## src/rtl/misr_response_compactor.sv

```systemverilog
// misr_response_compactor: MISR that compacts response words into a signature and checks it against a golden value
module misr_response_compactor #(
  parameter int WIDTH = 16,
  parameter logic [WIDTH-1:0] POLY = 16'h002D,
  parameter logic [WIDTH-1:0] SEED = '0,
  parameter int PATTERNS = 256,
  parameter int CNT_W = 16
) (
  input  logic             CLOCK,
  input  logic             RESET,
  input  logic             START,
  input  logic             IN_VALID,
  input  logic [WIDTH-1:0] IN_DATA,
  input  logic [WIDTH-1:0] EXPECTED,
  output logic             BUSY,
  output logic             DONE,
  output logic             PASS,
  output logic [WIDTH-1:0] SIGNATURE,
  output logic [CNT_W-1:0] COUNT
);
  typedef enum logic [1:0] {S_IDLE, S_RUN, S_DONE} state_t;
  state_t           state_q;
  logic [WIDTH-1:0] sig_q, sig_d;
  logic [CNT_W-1:0] cnt_q, cnt_d;
  logic             busy_q, done_q, pass_q, last;
  always_comb begin
    sig_d = {sig_q[WIDTH-2:0], 1'b0} ^ (sig_q[WIDTH-1] ? POLY : '0) ^ IN_DATA;
    cnt_d = cnt_q + CNT_W'(1);
    last  = cnt_q == CNT_W'(PATTERNS - 1);
  end
  always_ff @(posedge CLOCK) begin
    if (RESET) begin
      state_q <= S_IDLE;
      busy_q  <= 1'b0;
      done_q  <= 1'b0;
      pass_q  <= 1'b0;
      sig_q   <= SEED;
      cnt_q   <= '0;
    end else begin
      case (state_q)
        S_IDLE, S_DONE: if (START) begin
          state_q <= S_RUN;
          busy_q  <= 1'b1;
          done_q  <= 1'b0;
          pass_q  <= 1'b0;
          sig_q   <= SEED;
          cnt_q   <= '0;
        end
        S_RUN: if (IN_VALID) begin
          sig_q <= sig_d;
          cnt_q <= cnt_d;
          if (last) begin
            // pass judges the signature including the word accepted on this edge
            state_q <= S_DONE;
            busy_q  <= 1'b0;
            done_q  <= 1'b1;
            pass_q  <= sig_d == EXPECTED;
          end
        end
        default: state_q <= S_IDLE;
      endcase
    end
  end
  assign BUSY      = busy_q;
  assign DONE      = done_q;
  assign PASS      = pass_q;
  assign SIGNATURE = sig_q;
  assign COUNT     = cnt_q;
endmodule

```

## config.mk

```make
export PLATFORM = ihp-sg13g2
export DESIGN_NAME = misr_response_compactor
export DESIGN_NICKNAME = d
export VERILOG_FILES = /design/src/rtl/misr_response_compactor.sv
export SDC_FILE = /design/constraint.sdc
export NUM_CORES = 1
export LEC_CHECK = 0
export BUFFER_PORTS_ARGS = -buffer_cell sg13g2_buf_2
export CAP_MARGIN = 20
export CELL_PAD_IN_SITES_DETAIL_PLACEMENT = 1
export CELL_PAD_IN_SITES_GLOBAL_PLACEMENT = 2
export CORE_MARGIN = 17
export CORE_UTILIZATION = 33
export DETAILED_ROUTE_END_ITERATION = 10
export PLACE_DENSITY_LB_ADDON = 0.1
export SLEW_MARGIN = 0
export SYNTH_ARGS = -nofsm -noshare
export SYNTH_HDL_FRONTEND = slang
export SYNTH_SLANG_ARGS = --single-unit
```

## constraint.sdc

```tcl
create_clock -name CLOCK -period 1.5 [get_ports CLOCK]
set_input_delay 0.375 -clock CLOCK [delete_from_list [all_inputs] [get_ports CLOCK]]
set_output_delay 0.375 -clock CLOCK [all_outputs]
set_load 0.1 [all_outputs]
```

## ihp-sg13g2_excerpts/config.mk

```make
# Excerpt of ihp-sg13g2/config.mk
# A value set with ?= is a default, which the design's own settings replace.
export DONT_USE_CELLS += \
sg13g2_lgcp_1 \
sg13g2_sighold \
sg13g2_slgcp_1 \
sg13g2_dfrbp_2
export MIN_ROUTING_LAYER    ?= Metal2
export MAX_ROUTING_LAYER    ?= Metal5
```

## ihp-sg13g2_excerpts/tech.lef

```lef
# Excerpt of ihp-sg13g2/lef/sg13g2_tech.lef
LAYER Metal2
  TYPE ROUTING ;
  DIRECTION VERTICAL ;
  PITCH 0.48 ;
  WIDTH 0.20 ;
END Metal2
LAYER Metal3
  TYPE ROUTING ;
  DIRECTION HORIZONTAL ;
  PITCH 0.42 ;
  WIDTH 0.20 ;
END Metal3
LAYER Metal4
  TYPE ROUTING ;
  DIRECTION VERTICAL ;
  PITCH 0.48 ;
  WIDTH 0.20 ;
END Metal4
LAYER Metal5
  TYPE ROUTING ;
  DIRECTION HORIZONTAL ;
  PITCH 0.42 ;
  WIDTH 0.20 ;
END Metal5
# Excerpt of ihp-sg13g2/lef/sg13g2_stdcell.lef
SITE CoreSite
  CLASS CORE ;
  SIZE 0.48 BY 3.78 ;
END CoreSite
```

## ihp-sg13g2_excerpts/setRC.tcl

```tcl
# Excerpt of ihp-sg13g2/setRC.tcl
# kohm/um and pF/um, for estimates until the routed wires are extracted.
set_layer_rc -layer Metal2 -resistance 2.53519E-03 -capacitance 1.69121E-04
set_layer_rc -layer Metal3 -resistance 1.54329E-03 -capacitance 1.82832E-04
set_layer_rc -layer Metal4 -resistance 6.31424E-04 -capacitance 1.66454E-04
set_layer_rc -layer Metal5 -resistance 6.84051E-04 -capacitance 8.57431E-05
set_wire_rc -signal -resistance 2.07259E-03 -capacitance 1.73072E-04
set_wire_rc -clock -resistance 2.48603E-03 -capacitance 1.44812E-04
```

## ihp-sg13g2_excerpts/cells.lib

```liberty
/* Parts of the Liberty data used for synthesis and timing (excerpt, values as in the source). It
   holds, for a selection of cell families, the type with the most instances after synthesis of the
   first run. Some cells of the worst setup path after layout of the first run are included. Delay
   tables are given for some arcs of that path, cut to the rows and columns near its slews and
   loads. Of an arc's conditions, only those that set its delay on the path are kept. Everything
   else is left out. */
/* ihp-sg13g2/lib/sg13g2_stdcell_typ_1p20V_25C.lib */
library (sg13g2_stdcell_typ_1p20V_25C) {
  delay_model : table_lookup;
  capacitive_load_unit (1,pf);
  leakage_power_unit : "1pW";
  time_unit : "1ns";
  voltage_unit : "1V";
  nom_temperature : 25;
  nom_voltage : 1.2;
  operating_conditions (sg13g2_stdcell_typ_1p20V_25C) {
    process : 1;
    temperature : 25;
    voltage : 1.2;
  }
  lu_table_template (TIMING_DELAY_7x7ds1) {
    variable_1 : input_net_transition;
    variable_2 : total_output_net_capacitance;
  }
  cell (sg13g2_a21o_1) {
    area : 12.7008;
    pin (X) {
      direction : "output";
      function : "((A1*A2)+B1)";
      max_capacitance : 0.3;
      timing () {
        related_pin : "B1";
        timing_sense : positive_unate;
        timing_type : combinational;
        when : "(A1 * !A2)";
        cell_rise (TIMING_DELAY_7x7ds1) {
          index_1 ("0.0966, 0.174");
          index_2 ("0.001, 0.0234");
          values ( \
            "0.0869486, 0.154797", \
            "0.1082, 0.178382" \
          );
        }
      }
    }
    pin (A1) {
      direction : "input";
      capacitance : 0.00271758;
    }
    pin (A2) {
      direction : "input";
      capacitance : 0.00280734;
    }
    pin (B1) {
      direction : "input";
      capacitance : 0.00263163;
    }
  }
  cell (sg13g2_dfrbpq_1) {
    area : 48.9888;
    cell_leakage_power : 510.516;
    pin (Q) {
      direction : "output";
      function : "IQ";
      max_capacitance : 0.3;
    }
    pin (CLK) {
      direction : "input";
      capacitance : 0.00276968;
    }
    pin (D) {
      direction : "input";
      capacitance : 0.00141962;
    }
    pin (RESET_B) {
      direction : "input";
      capacitance : 0.00508666;
    }
    ff (IQ,IQN) {
      clear : "RESET_B'";
      clocked_on : "CLK";
      next_state : "D";
    }
  }
  cell (sg13g2_dfrbpq_2) {
    area : 50.8032;
    pin (Q) {
      direction : "output";
      function : "IQ";
      max_capacitance : 0.6;
      timing () {
        related_pin : "CLK";
        timing_sense : non_unate;
        timing_type : rising_edge;
        cell_rise (TIMING_DELAY_7x7ds1) {
          index_1 ("0.0186, 0.0966, 0.174");
          index_2 ("0.001, 0.0468");
          values ( \
            "0.167479, 0.239245", \
            "0.205028, 0.276785", \
            "0.230715, 0.302456" \
          );
        }
      }
    }
    pin (CLK) {
      direction : "input";
      capacitance : 0.00277906;
    }
    pin (D) {
      direction : "input";
      capacitance : 0.00142328;
    }
    pin (RESET_B) {
      direction : "input";
      capacitance : 0.00513072;
    }
    ff (IQ,IQN) {
      clear : "RESET_B'";
      clocked_on : "CLK";
      next_state : "D";
    }
  }
  cell (sg13g2_nand4_1) {
    area : 10.8864;
    pin (Y) {
      direction : "output";
      function : "!(A*B*C*D)";
      max_capacitance : 0.3;
      timing () {
        related_pin : "A";
        timing_sense : negative_unate;
        timing_type : combinational;
        cell_fall (TIMING_DELAY_7x7ds1) {
          index_1 ("0.0186, 0.0966, 0.174");
          index_2 ("0.001, 0.0234");
          values ( \
            "0.0571422, 0.23621", \
            "0.0832838, 0.269501", \
            "0.101703, 0.302745" \
          );
        }
      }
    }
    pin (A) {
      direction : "input";
      capacitance : 0.00287103;
    }
    pin (B) {
      direction : "input";
      capacitance : 0.00301034;
    }
    pin (C) {
      direction : "input";
      capacitance : 0.00302907;
    }
    pin (D) {
      direction : "input";
      capacitance : 0.00299934;
    }
  }
  cell (sg13g2_nor2_1) {
    area : 7.2576;
    cell_leakage_power : 82.9235;
    pin (Y) {
      direction : "output";
      function : "!(A+B)";
      max_capacitance : 0.3;
      timing () {
        related_pin : "A";
        timing_sense : negative_unate;
        timing_type : combinational;
        cell_rise (TIMING_DELAY_7x7ds1) {
          index_1 ("0.174, 0.3294");
          index_2 ("0.001, 0.0234");
          values ( \
            "0.078468, 0.231196", \
            "0.0942048, 0.278964" \
          );
        }
      }
    }
    pin (A) {
      direction : "input";
      capacitance : 0.00304068;
    }
    pin (B) {
      direction : "input";
      capacitance : 0.00291906;
    }
  }
  cell (sg13g2_or2_1) {
    area : 9.072;
    pin (X) {
      direction : "output";
      function : "(A+B)";
      max_capacitance : 0.3;
      timing () {
        related_pin : "B";
        timing_sense : positive_unate;
        timing_type : combinational;
        cell_fall (TIMING_DELAY_7x7ds1) {
          index_1 ("0.0186, 0.0966, 0.174");
          index_2 ("0.001, 0.0234");
          values ( \
            "0.0860163, 0.150795", \
            "0.117977, 0.183621", \
            "0.140645, 0.207804" \
          );
        }
      }
    }
    pin (A) {
      direction : "input";
      capacitance : 0.00246875;
    }
    pin (B) {
      direction : "input";
      capacitance : 0.00229712;
    }
  }
  cell (sg13g2_xor2_1) {
    area : 14.5152;
    cell_leakage_power : 184.817;
    pin (X) {
      direction : "output";
      function : "(A^B)";
      max_capacitance : 0.3;
    }
    pin (A) {
      direction : "input";
      capacitance : 0.00574527;
    }
    pin (B) {
      direction : "input";
      capacitance : 0.00513561;
    }
  }
}
```

Word level (Yosys, flattened, before mapping) --
Cells that the tools add are included.
Cells by class: equality and inequality tests 7, mux-type cells 21, bitwise operators 2, reductions and logical operators 6, add/sub/neg operators 1
Operators with widths (count):
- $pmux 16 s2 | 2
- $mux 16 | 3
- $add 16x1->16 const B | 1
- $eq 16x16->1 | 1
- $eq 16x8->1 const B | 1
- $xor 16x16->16 | 1
- $xor 16x6->16 | 1
- $mux 1 | 8
- $mux 2 | 3
- $mux 6 | 1
- $ne 2x2->1 const B | 3
- $pmux 1 s2 | 3
- $reduce_and 3->1 | 2
- $pmux 2 s2 | 1
- $reduce_and 4->1 | 1
- $eq 2x1->1 const B | 1
- $eq 2x2->1 const B | 1
- $logic_not 2->1 | 1
- $reduce_bool 2->1 | 1
- $reduce_or 2->1 | 1
Storage, ports and cells: logic and storage cells 43, input port bits 36, register bits after elaboration 37, output and inout bits 35

Logic depth before layout (Yosys ltp) --
Gate-level depths: netlist of the first run.
word-level depth 7, gate-level depth with buffers 7

Worst setup path before layout of the first run --
No wires, ideal clock.
kind register -> register, start point register cnt_q[0] (netlist: COUNT[0]), end point register cnt_q[15] (netlist: COUNT[15]), setup slack -56 ps, arrival 1432 ps, cell stages (with the launch flop) 7, path buffers 0, cell sequence dfrbpq_1 nand4_1 nor4_2 and2_2 nand3_1 xor2_1 nor2_1
On the way: cells in the longest elaborated chain, start to end 3
Ends and longest elaborated chain:
- start, declared | line 24 | logic [CNT_W-1:0] cnt_q, cnt_d;
- start signal, assigned | line 51 | cnt_q <= cnt_d;
- $add 16x1->16 | line 28 | cnt_d = cnt_q + CNT_W'(1);
- $mux 16 | line 49 | S_RUN: if (IN_VALID) begin
- $pmux 16 s2 | line 40 | case (state_q)
No other way between the ends. The select of a mux whose other input is x is not followed. A chain may end at the register's enable or synchronous reset.

Worst setup path in the final report of the first run --
start point register cnt_q[0] (netlist: COUNT[0]), end point register pass_q (netlist: PASS)
On the way: cells in the longest elaborated chain, start to end 3
Ends and longest elaborated chain:
- $eq 16x8->1 | line 29 | last = cnt_q == CNT_W'(PATTERNS - 1);
- $ne 2x2->1 (no source line)
- $reduce_and 4->1 (no source line)
- end signal, assigned | line 36 | pass_q <= 1'b0;
- end signal, assigned | line 45 | pass_q <= 1'b0;
- end signal, assigned | line 57 | pass_q <= sig_d == EXPECTED;
- end, declared | line 25 | logic busy_q, done_q, pass_q, last;
No other way between the ends.

Use of the excerpt's cells after synthesis of the first run --
Cells by type:
- dfrbpq_1 | count 37, area 1812.6 um2
- nor2_1 | count 37, area 268.5 um2
- xor2_1 | count 34, area 493.5 um2
- nand4_1 | count 5, area 54.4 um2
- a21o_1 | count 1, area 12.7 um2
- or2_1 | count 1, area 9.1 um2
- other types (20) | count 102, area 1031.8 um2
- total | count 217, area 3682.6 um2

Cell delays on the worst setup path of the routed design of the first run --
With extracted wires. A load is pins plus wire; the timer also models wire resistance, so a delay can differ from the table's value at that load.
Start of the path: kind register -> register, launch clock arrival 0.2281 ns
Arcs:
- dfrbpq_2 | timing arc CLK -> Q, transitions rise -> rise, input wire delay 0.0000 ns, input transition 0.0407 ns, load capacitance 0.0315 pF, cell delay 0.2256 ns, arrival at the output 0.4538 ns
- nand4_1 | timing arc A -> Y, transitions rise -> fall, input wire delay 0.0006 ns, input transition 0.0748 ns, load capacitance 0.0207 pF, cell delay 0.2374 ns, arrival at the output 0.6917 ns
- nor2_1 | timing arc A -> Y, transitions fall -> rise, input wire delay 0.0004 ns, input transition 0.2533 ns, load capacitance 0.0087 pF, cell delay 0.1444 ns, arrival at the output 0.8365 ns
- a21oi_1 | timing arc A1 -> Y, transitions rise -> fall, input wire delay 0.0001 ns, input transition 0.1136 ns, load capacitance 0.0069 pF, cell delay 0.1021 ns, arrival at the output 0.9387 ns
- or2_1 | timing arc B -> X, transitions fall -> fall, input wire delay 0.0001 ns, input transition 0.0721 ns, load capacitance 0.0226 pF, cell delay 0.1705 ns, arrival at the output 1.1092 ns
- nor4_1 | timing arc A -> Y, transitions fall -> rise, input wire delay 0.0005 ns, input transition 0.0862 ns, load capacitance 0.0032 pF, cell delay 0.1640 ns, arrival at the output 1.2738 ns
- a21o_1 | timing arc B1 -> X, transitions rise -> rise, input wire delay 0.0000 ns, input transition 0.1250 ns, load capacitance 0.0020 pF, cell delay 0.0980 ns, arrival at the output 1.3718 ns
End of the path: arrival 1.3718 ns, required time 1.6154 ns, setup slack 0.2436 ns

==> metrics.txt, run 1 <==
status=complete, no violations; final worst path period share=0.8376; worst hold-check path type=flip-flop to flip-flop; postcts setup bufs=0; Die Wd=139.6 um; vias per cell=5.172; CP endpoint kind=flip-flop; DRT iter0 DRCs=85; Yosys cell types=26; final WL=8204 um; Final ANT Viol Nets=0; Setup TNS=0 ns; Clock transition at path regs=0.04 ns; Metal2 Resource Use GR=0.1475; synthesis-to-layout area growth=30.30%; Die ar.=19500 um2; port buffer count=70; total track usage=0.06097; clock skew=0.006433 ns; initial antenna violation count=0; Max Buffers Root-to-Sink=2; commonest cells after routing, fill and taps aside=buf_2, tiehi, nor2_1, xor2_1, dfrbpq_1; worst-margin pin slew=0.2942 ns; first-pass GRT wire length=13100 um; routability cong.=0.5055; row count=27; pwr/cell area=452.8 nW/um2; RSZ-0062 raised after global routing=no; Hold Vio Cnt, Final=0; r2r startpoint=COUNT[0]; core area=10730 um2; root buffer cell=buf_4; Req. time, crit path=1.62 ns; Synth Flop Type=dfrbpq_1; Metal3 GRT Util=0.1016; Die H=139.6 um; Most Crowded Layer GR=Metal2; fmax=0.7959 GHz; DP Wirelength=6720 um; Max rail drop VDD=3.907 mV; Critical Path Start=COUNT[0]; vias in the first global route=2046; yosys warns=1; hold path cells=2; CTS tree=built; drt first pass iters=2; crit path kind=flip-flop to flip-flop; Worst-Skew Late Latency=0.23 ns; initial core utilization=0.3433; setup violators final=0; Avg Inst Size Synth=16.97 um2; post-synthesis cell area=3683 um2; # fillers=780; Pleak=359.3 nW; post_cts resized=0; number of hold buffers added after CTS=0; grt Metal4 use=0; share of cells above drive strength 1=0.2587; fin crit period=1.256 ns; # Taps=0; Max-Cap Viols=0; R2R Setup Slk=0.24 ns; Slew HR=0.8827; worst-path maximum fanout=7; most common cell after layout, fill and taps aside=buf_2; critical-path cell list=nand4_1 -> nor2_1 -> a21oi_1 -> or2_1 -> nor4_1 -> a21o_1; Hold Path End=BUSY; Pins Over Slew Limit=0; number of buffers created by CTS=9; largest net degree at the start of global routing=9; I/O pin count=71; Cells after Synth=217; Post-layout nets=375; Worst EP arrival=1.37 ns; Multi-input gate area=1782 um2; slowest cell on the critical path=nand4_1; Reg area=1823 um2; final core occ=0.4473; r2r worst-path depth=6; # H-tree levels=3; CTS Sinks=37; CP max stage delay=0.24 ns; #FFs+latches synth=37; max-fanout violation count=0; antenna diode count=0; DRC violations left=0; post-synthesis sequential area ratio=0.4922; routed length per instance=23.85 um; Vias=1779; worst reg2reg path endpoint=PASS; Startpoint Class=flip-flop; min-delay src=BUSY; gr ovfl total=0
## cells by family after synthesis
group | share of synthesized area
multiplexers | 0.004927
other | 0.001971
XOR/XNOR | 0.1813
buffers and inverters | 0.02217
AND/OR/NAND/NOR | 0.2020
flip-flops | 0.4922
AO/OA/AOI/OAI | 0.09541
## synth_stat cells (all sizes together) (2+ instances only)
master	number	area share
nor3	4	0.0099
xor2	34	0.13
nand2	10	0.021
nand3b	3	0.010
nor2b	2	0.0049
inv	2	0.0030
dfrbpq	37	0.49
a22oi	17	0.050
and2	4	0.010
a21oi	11	0.027
xnor2	12	0.047
nor4	7	0.024
nand4	5	0.015
o21ai	6	0.015
nand2b	6	0.015
nand3	7	0.017
nor2	37	0.073
buf	9	0.019
## through the flow
stage	std cells	hold slack, ns	worst slack, ns	power [W]	cell area, um2
finish	344	0.2997	0.2436	0.002173	4799
global route	344	0.2980	0.07807	0.002272	4799
CTS	344	0.3053	0.2248	0.002195	4799
detailed placement	328	0.2932	0.08122	0.001686	4623
global placement	328	0.2878	0.07532	0.001685	4623
floorplan	253	0.3018	0.009168	0.001594	3955
## state kept, by name, indices dropped and copies added (netlist names)
signal and flops:
PASS 1, SIGNATURE 16, BUSY 1, state_q 2
COUNT 16, DONE 1
## power breakdown
part           switching (W)  internal [W]
registers          0.0000150       0.00136
clock network       0.000248      0.000256
logic               0.000191     0.0000993
total               0.000454       0.00172
## how the worst max path moves through the flow
| stage | end | slack (ns) | depth (start not counted) |
|---|---|---|---|
| final | PASS | 0.24 | 6 |
| after global routing | PASS | 0.08 | 6 |
| after CTS | COUNT[15] | 0.22 | 6 |
| after detailed placement | PASS | 0.08 | 7 |
| after global placement | PASS | 0.08 | 7 |
| after floorplan | COUNT[15] | 0.009 | 6 |
## layer usage
| metal | wire length [um] | vias to the layer above |
|---|---|---|
| Metal3 | 3822 | 2 |
| Metal1 | - | 982 |
| Metal2 | 4377 | 795 |
| Metal4 | 3 | 0 |
| Metal5 | 0 | - |
## critical path, delay by kind of cell (launching register included)
| family | cells | cell delay (ns) |
|---|---|---|
| AO/OA/AOI/OAI | 2 | 0.20 |
| AND/OR/NAND/NOR | 4 | 0.71 |
| flip-flops | 1 | 0.23 |
## layout make-up
cell class	instances	area share
Clock inverter	3	0.003403
Inverter	2	0.002268
Sequential cell	37	0.3800
Multi-Input combinational cell	168	0.3713
Clock buffer	13	0.03327
Tie cell	37	0.05595
Timing Repair Buffer	84	0.1539
Power figures use the tool's default switching activity.
==> inputs of run 2 (changes only) <==
CORE_UTILIZATION = 30   (was 33)
clock period = 1.04 ns   (was 1.5 ns; I/O delays follow)
==> run 2 against run 1 <==
Against the previous run: critical path type unchanged; hold slack got worse by 0.0066 ns; die area rose by 7.5%; sequential power increased by 44%; total power up 51%; the flow now finishes with violations (setup timing); worst setup slack lost 0.37 ns; combinational power is 93% higher; critical endpoint is now COUNT[15]; largest power group unchanged; clock skew grew 0.0020 ns; cell count grew 26%; largest cell class is now multi-input gates.
==> metrics.txt, run 2 (synthesis results as in run 1) <==
vias per cell=4.737 (was 5.172); CP endpoint kind=flip-flop (unchanged); port buffer count=70 (unchanged); Clock transition at path regs=0.04 ns (about the same); final WL=9666 um (was 8204 um); Slew HR=0.9135 (was 0.8827); fin cells=433 (was 344); setup violators final=13 (was 0); Startpoint Class=flip-flop (unchanged); # Taps=0 (unchanged); Max Buffers Root-to-Sink=2 (unchanged); Max rail drop VDD=8.851 mV (was 3.907 mV); fmax=0.8548 GHz (was 0.7959 GHz); Max-Cap Viols=0 (unchanged); Pleak=358.1 nW (was 359.3 nW); Worst-Skew Late Latency=0.23 ns (about the same); number of hold buffers added after CTS=0 (unchanged); status=finished, violations left (was complete, no violations); drt first pass iters=4 (was 2); gr ovfl total=0 (unchanged); Req. time, crit path=1.15 ns (was 1.62 ns); dpl cells=401 (was 328); I/O pin count=71 (unchanged); post-route setup slack=-0.1299 ns (was 0.2436 ns); Pins Over Slew Limit=0 (unchanged); worst-path maximum fanout=3 (was 7); failing checks=setup timing; row count=28 (was 27); Final ANT Viol Nets=0 (unchanged); core area=11680 um2 (was 10730 um2); total power=0.003285 W (was 0.002173 W); crit path kind=flip-flop to flip-flop (unchanged); synthesis-to-layout area growth=60.15% (was 30.30%); Multi-input gate area=1892 um2 (was 1782 um2); # H-tree levels=3 (unchanged); final worst path period share=1.125 (was 0.8376); Metal2 Resource Use GR=0.1640 (was 0.1475); Post-DP Area=5276 um2 (was 4623 um2); post-route cell area=5899 um2 (was 4799 um2); CTS tree=built (unchanged); Die Wd=144.8 um (was 139.6 um); pwr/cell area=557.0 nW/um2 (was 452.8 nW/um2); Reg area=1865 um2 (was 1823 um2); max-fanout violation count=0 (unchanged); Worst EP arrival=1.28 ns (was 1.37 ns); Die ar.=20970 um2 (was 19500 um2); first-pass GRT wire length=14880 um (was 13100 um); initial core utilization=0.3152 (was 0.3433); share of cells above drive strength 1=0.3672 (was 0.2587); Die H=144.8 um (was 139.6 um); Hold WS=0.2931 ns (was 0.2997 ns); initial antenna violation count=0 (unchanged); most common cell after layout, fill and taps aside=buf_1 (was buf_2); DRT iter0 DRCs=60 (was 85); fin crit period=1.170 ns (was 1.256 ns); root buffer cell=buf_4 (unchanged); routed length per instance=22.32 um (was 23.85 um); vias in the first global route=2300 (was 2046); grt Metal4 use=0 (unchanged); antenna diode count=0 (unchanged); DP Wirelength=7716 um (was 6720 um); Post-layout nets=464 (was 375); clock skew=0.008413 ns (was 0.006433 ns); commonest cells after routing, fill and taps aside=buf_1, buf_2, tiehi, nor2_1, xor2_1 (was buf_2, tiehi, nor2_1, xor2_1, dfrbpq_1); Vias=2051 (was 1779); RSZ-0062 raised after global routing=yes (was no); Most Crowded Layer GR=Metal2 (unchanged); worst hold-check path type=primary input to flip-flop (was flip-flop to flip-flop); worst-margin pin slew=0.2170 ns (was 0.2942 ns); DRC violations left=0 (unchanged); Metal3 GRT Util=0.09773 (was 0.1016); number of buffers created by CTS=9 (unchanged); total track usage=0.06336 (was 0.06097); # fillers=839 (was 780); routability cong.=0.5128 (was 0.5055); largest net degree at the start of global routing=9 (unchanged); Setup TNS=-0.5979 ns (was 0 ns); Hold Vio Cnt, Final=0 (unchanged); CTS Sinks=37 (unchanged)
run 2: report_power, final:
| group | internal [W] | total (W) | switching [W] |
|---|---|---|---|
| logic | 0.000236 | 0.000560 | 0.000324 |
| registers | 0.00198 | 0.00199 | 0.0000168 |
| clock network | 0.000369 | 0.000732 | 0.000363 |
run 2: worst max-delay path: stages (launching register included):
cell and delay [ns]:
dfrbpq_2 0.19, nand4_1 0.14, buf_2 0.12, nor4_2 0.16, and2_2 0.15, nand3_1 0.10
xor2_1 0.12, nor2_1 0.06
run 2: area by class of cell:
class	count	share of cell area
Clock buffer	13	0.02707
Clock inverter	3	0.002768
Inverter	2	0.001846
Multi-Input combinational cell	168	0.3208
Sequential cell	37	0.3162
Tie cell	37	0.04552
Timing Repair Buffer	173	0.2858
run 2: per-layer routing:
layer | vias up | routed length, um
Metal1 | 1164 | -
Metal5 | - | 0
Metal2 | 879 | 5427
Metal3 | 8 | 4187
Metal4 | 0 | 52
run 2: metrics by stage:
step             util  setup WS, ns
2_1_floorplan       -       -0.2716
3_3_place_gp   0.4516       -0.2109
3_5_place_dp   0.4516       -0.2307
4_1_cts        0.4842       -0.1588
5_1_grt        0.5048       -0.2196
6_report       0.5048       -0.1299
run 2: worst paths after layout:
path	slack [ns]	cells after the start	startpoint	end
worst max-delay path	-0.13	7	COUNT[3]	COUNT[15]
worst min-delay path	0.29	3	RESET	DONE
worst max register to register	-0.13	7	COUNT[3]	COUNT[15]
worst min register to register	0.30	2	DONE	DONE
run 2: what timing repair did:
action                                  4_1_cts  5_1_grt
endpoints found under the setup margin       19       54
pin swaps                                     9       25
gates resized for setup                      23       39
setup buffers                                10       10
==> inputs of run 3 (changes only) <==
PLACE_DENSITY_LB_ADDON = 0.2   (was 0.1)
RECOVER_POWER = 100   (was default)
==> run 3 against run 2 <==
Against the previous run: the flow still finishes with violations (setup timing); sequential share of layout area decreased by 0.13 points; utilization decreased by 0.19 points; register-to-register slack lost 0.02 ns; count of clock-buffer cells in the layout stayed put; largest cell class unchanged; first-iteration DRC count grew to 2.8 times the previous value; total power decreased by 0.10%; sequential power is essentially flat.
==> metrics.txt, run 3 (synthesis results as in run 1) <==
commonest cells after routing, fill and taps aside=buf_1, buf_2, tiehi, xor2_1, nor2_1 (was buf_1, buf_2, tiehi, nor2_1, xor2_1); Max rail drop VDD=5.741 mV (was 8.851 mV); Reg area=1851 um2 (was 1865 um2); DP Wirelength=7871 um (was 7716 um); final worst path period share=1.143 (was 1.125); Multi-input gate area=1878 um2 (was 1892 um2); fmax=0.8415 GHz (was 0.8548 GHz); Vias=2124 (was 2051); clock skew=0.005339 ns (was 0.008413 ns); worst reg2reg path endpoint=COUNT[15] (unchanged); max-fanout violation count=0 (unchanged); failing checks=setup timing (unchanged); DRT iter0 DRCs=168 (was 60); vias in the first global route=2363 (was 2300); Post-layout nets=463 (was 464); port buffer count=70 (unchanged); RSZ-0062 raised after global routing=yes (unchanged); wire length on Metal4=95 um (was 52 um); largest net degree at the start of global routing=9 (unchanged); dpl cells=403 (was 401); Metal3 WL post-DR=4087 um (was 4187 um); post-route setup slack=-0.1484 ns (was -0.1299 ns); worst hold-check path type=flip-flop to flip-flop (was primary input to flip-flop); drt first pass iters=4 (unchanged); core area=11680 um2 (unchanged); DP Worst Slack=-0.2418 ns (was -0.2307 ns); routed length per instance=22.74 um (was 22.32 um); Final ANT Viol Nets=0 (unchanged); total power=0.003282 W (was 0.003285 W); Pins Over Slew Limit=0 (unchanged); antenna diode count=0 (unchanged); synthesis-to-layout area growth=59.56% (was 60.15%); Max Buffers Root-to-Sink=2 (unchanged); status=finished, violations left (unchanged); Max-Cap Viols=0 (unchanged); # Taps=0 (unchanged); worst-margin pin slew=0.2193 ns (was 0.2170 ns); critical path capture point=COUNT[15] (unchanged); Worst EP arrival=1.30 ns (was 1.28 ns); Post-DP Area=5216 um2 (was 5276 um2); CP endpoint kind=flip-flop (unchanged); min-delay src=BUSY (was RESET); fin crit period=1.188 ns (was 1.170 ns); Pleak=359.6 nW (was 358.1 nW); share of cells above drive strength 1=0.3194 (was 0.3672); crit path kind=flip-flop to flip-flop (unchanged); gr ovfl total=0 (unchanged); total track usage=0.06511 (was 0.06336); Slew HR=0.9126 (was 0.9135); # H-tree levels=3 (unchanged); Req. time, crit path=1.15 ns (about the same); I/O pin count=71 (unchanged); root buffer cell=buf_4 (unchanged); WL Metal2=5641 um (was 5427 um); CTS Sinks=37 (unchanged); Die H=144.8 um (unchanged); vias per cell=4.917 (was 4.737); Hold Vio Cnt, Final=0 (unchanged); pwr/cell area=558.5 nW/um2 (was 557.0 nW/um2); first-pass GRT wire length=15260 um (was 14880 um); # fillers=828 (was 839); r2r worst-path depth=7 (unchanged); Die ar.=20970 um2 (unchanged); fin cells=432 (was 433); CTS tree=built (unchanged); worst-path maximum fanout=2 (was 3); Worst-Skew Late Latency=0.23 ns (about the same); R2R Setup Slk=-0.15 ns (was -0.13 ns); Critical Path Start=COUNT[1] (was COUNT[3]); routability cong.=0.5130 (was 0.5128); Clock transition at path regs=0.04 ns (about the same); post-route cell area=5877 um2 (was 5899 um2); final WL=9824 um (was 9666 um); Setup TNS=-1.479 ns (was -0.5979 ns); initial antenna violation count=0 (unchanged); initial core utilization=0.3152 (unchanged); setup violators final=16 (was 13); r2r startpoint=COUNT[1] (was COUNT[3]); Die Wd=144.8 um (unchanged); number of buffers created by CTS=9 (unchanged); DRC violations left=0 (unchanged); most common cell after layout, fill and taps aside=buf_1 (unchanged); Startpoint Class=flip-flop (unchanged); row count=28 (unchanged)
[run 3: cell types whose count changed in the layout (fill, tap and decap cells not counted), moves of 3 or more]
cell,previous run,this run
buf_1,78,88
buf_2,73,63
dfrbpq_1,8,16
dfrbpq_2,29,21
buf_4,23,20
[run 3: area by class of cell]
type                            instances  area share
Multi-Input combinational cell        168      0.3195
Sequential cell                        37      0.3149
Timing Repair Buffer                  172      0.2881
Tie cell                               37     0.04569
Clock buffer                           13     0.02717
Clock inverter                          3    0.002779
Inverter                                2    0.001852
[run 3: critical path, cell delays in order (launching register included)]
cell	delay [ns]
dfrbpq_2	0.19
nand4_1	0.16
buf_2	0.13
nor4_2	0.18
and2_2	0.16
nand3_1	0.09
xor2_1	0.11
nor2_1	0.05
[run 3: worst min path at each step]
stage | endpoint | depth (start not counted) | slack [ns]
after global routing | SIGNATURE[12] | 4 | 0.30
after floorplan | state_q[1] | 2 | 0.30
after detailed placement | BUSY | 2 | 0.29
after CTS | state_q[0] | 4 | 0.30
final | BUSY | 2 | 0.30
after global placement | BUSY | 2 | 0.30
[run 3: repair_timing]
item                                    in CTS  in global routing
pin swaps                                    9                 25
setup buffers                                2                 22
endpoints found under the setup margin      20                 56
resized for setup                           16                 53
hold buffers                                 0                  0
[run 3: routing by layer]
layer / vias up / GRT usage / share of wire
Metal1: 1169 / - / -
Metal2: 941 / 0.1743 / 0.57
Metal3: 14 / 0.09608 / 0.42
Metal4: 0 / 0 / 0.0097
Metal5: - / 0 / 0
[run 3: through the flow]
| stage | util | hold WS, ns |
|---|---|---|
| after floorplan | - | 0.3018 |
| after global placement | 0.4464 | 0.2954 |
| after detailed placement | 0.4464 | 0.2939 |
| after CTS | 0.4697 | 0.2993 |
| after global routing | 0.5030 | 0.3037 |
| final | 0.5030 | 0.3031 |
[run 3: power by group]
| group | switching (W) | internal (W) |
|---|---|---|
| sequential | 0.0000156 | 0.00197 |
| combinational | 0.000325 | 0.000225 |
| clock | 0.000376 | 0.000369 |
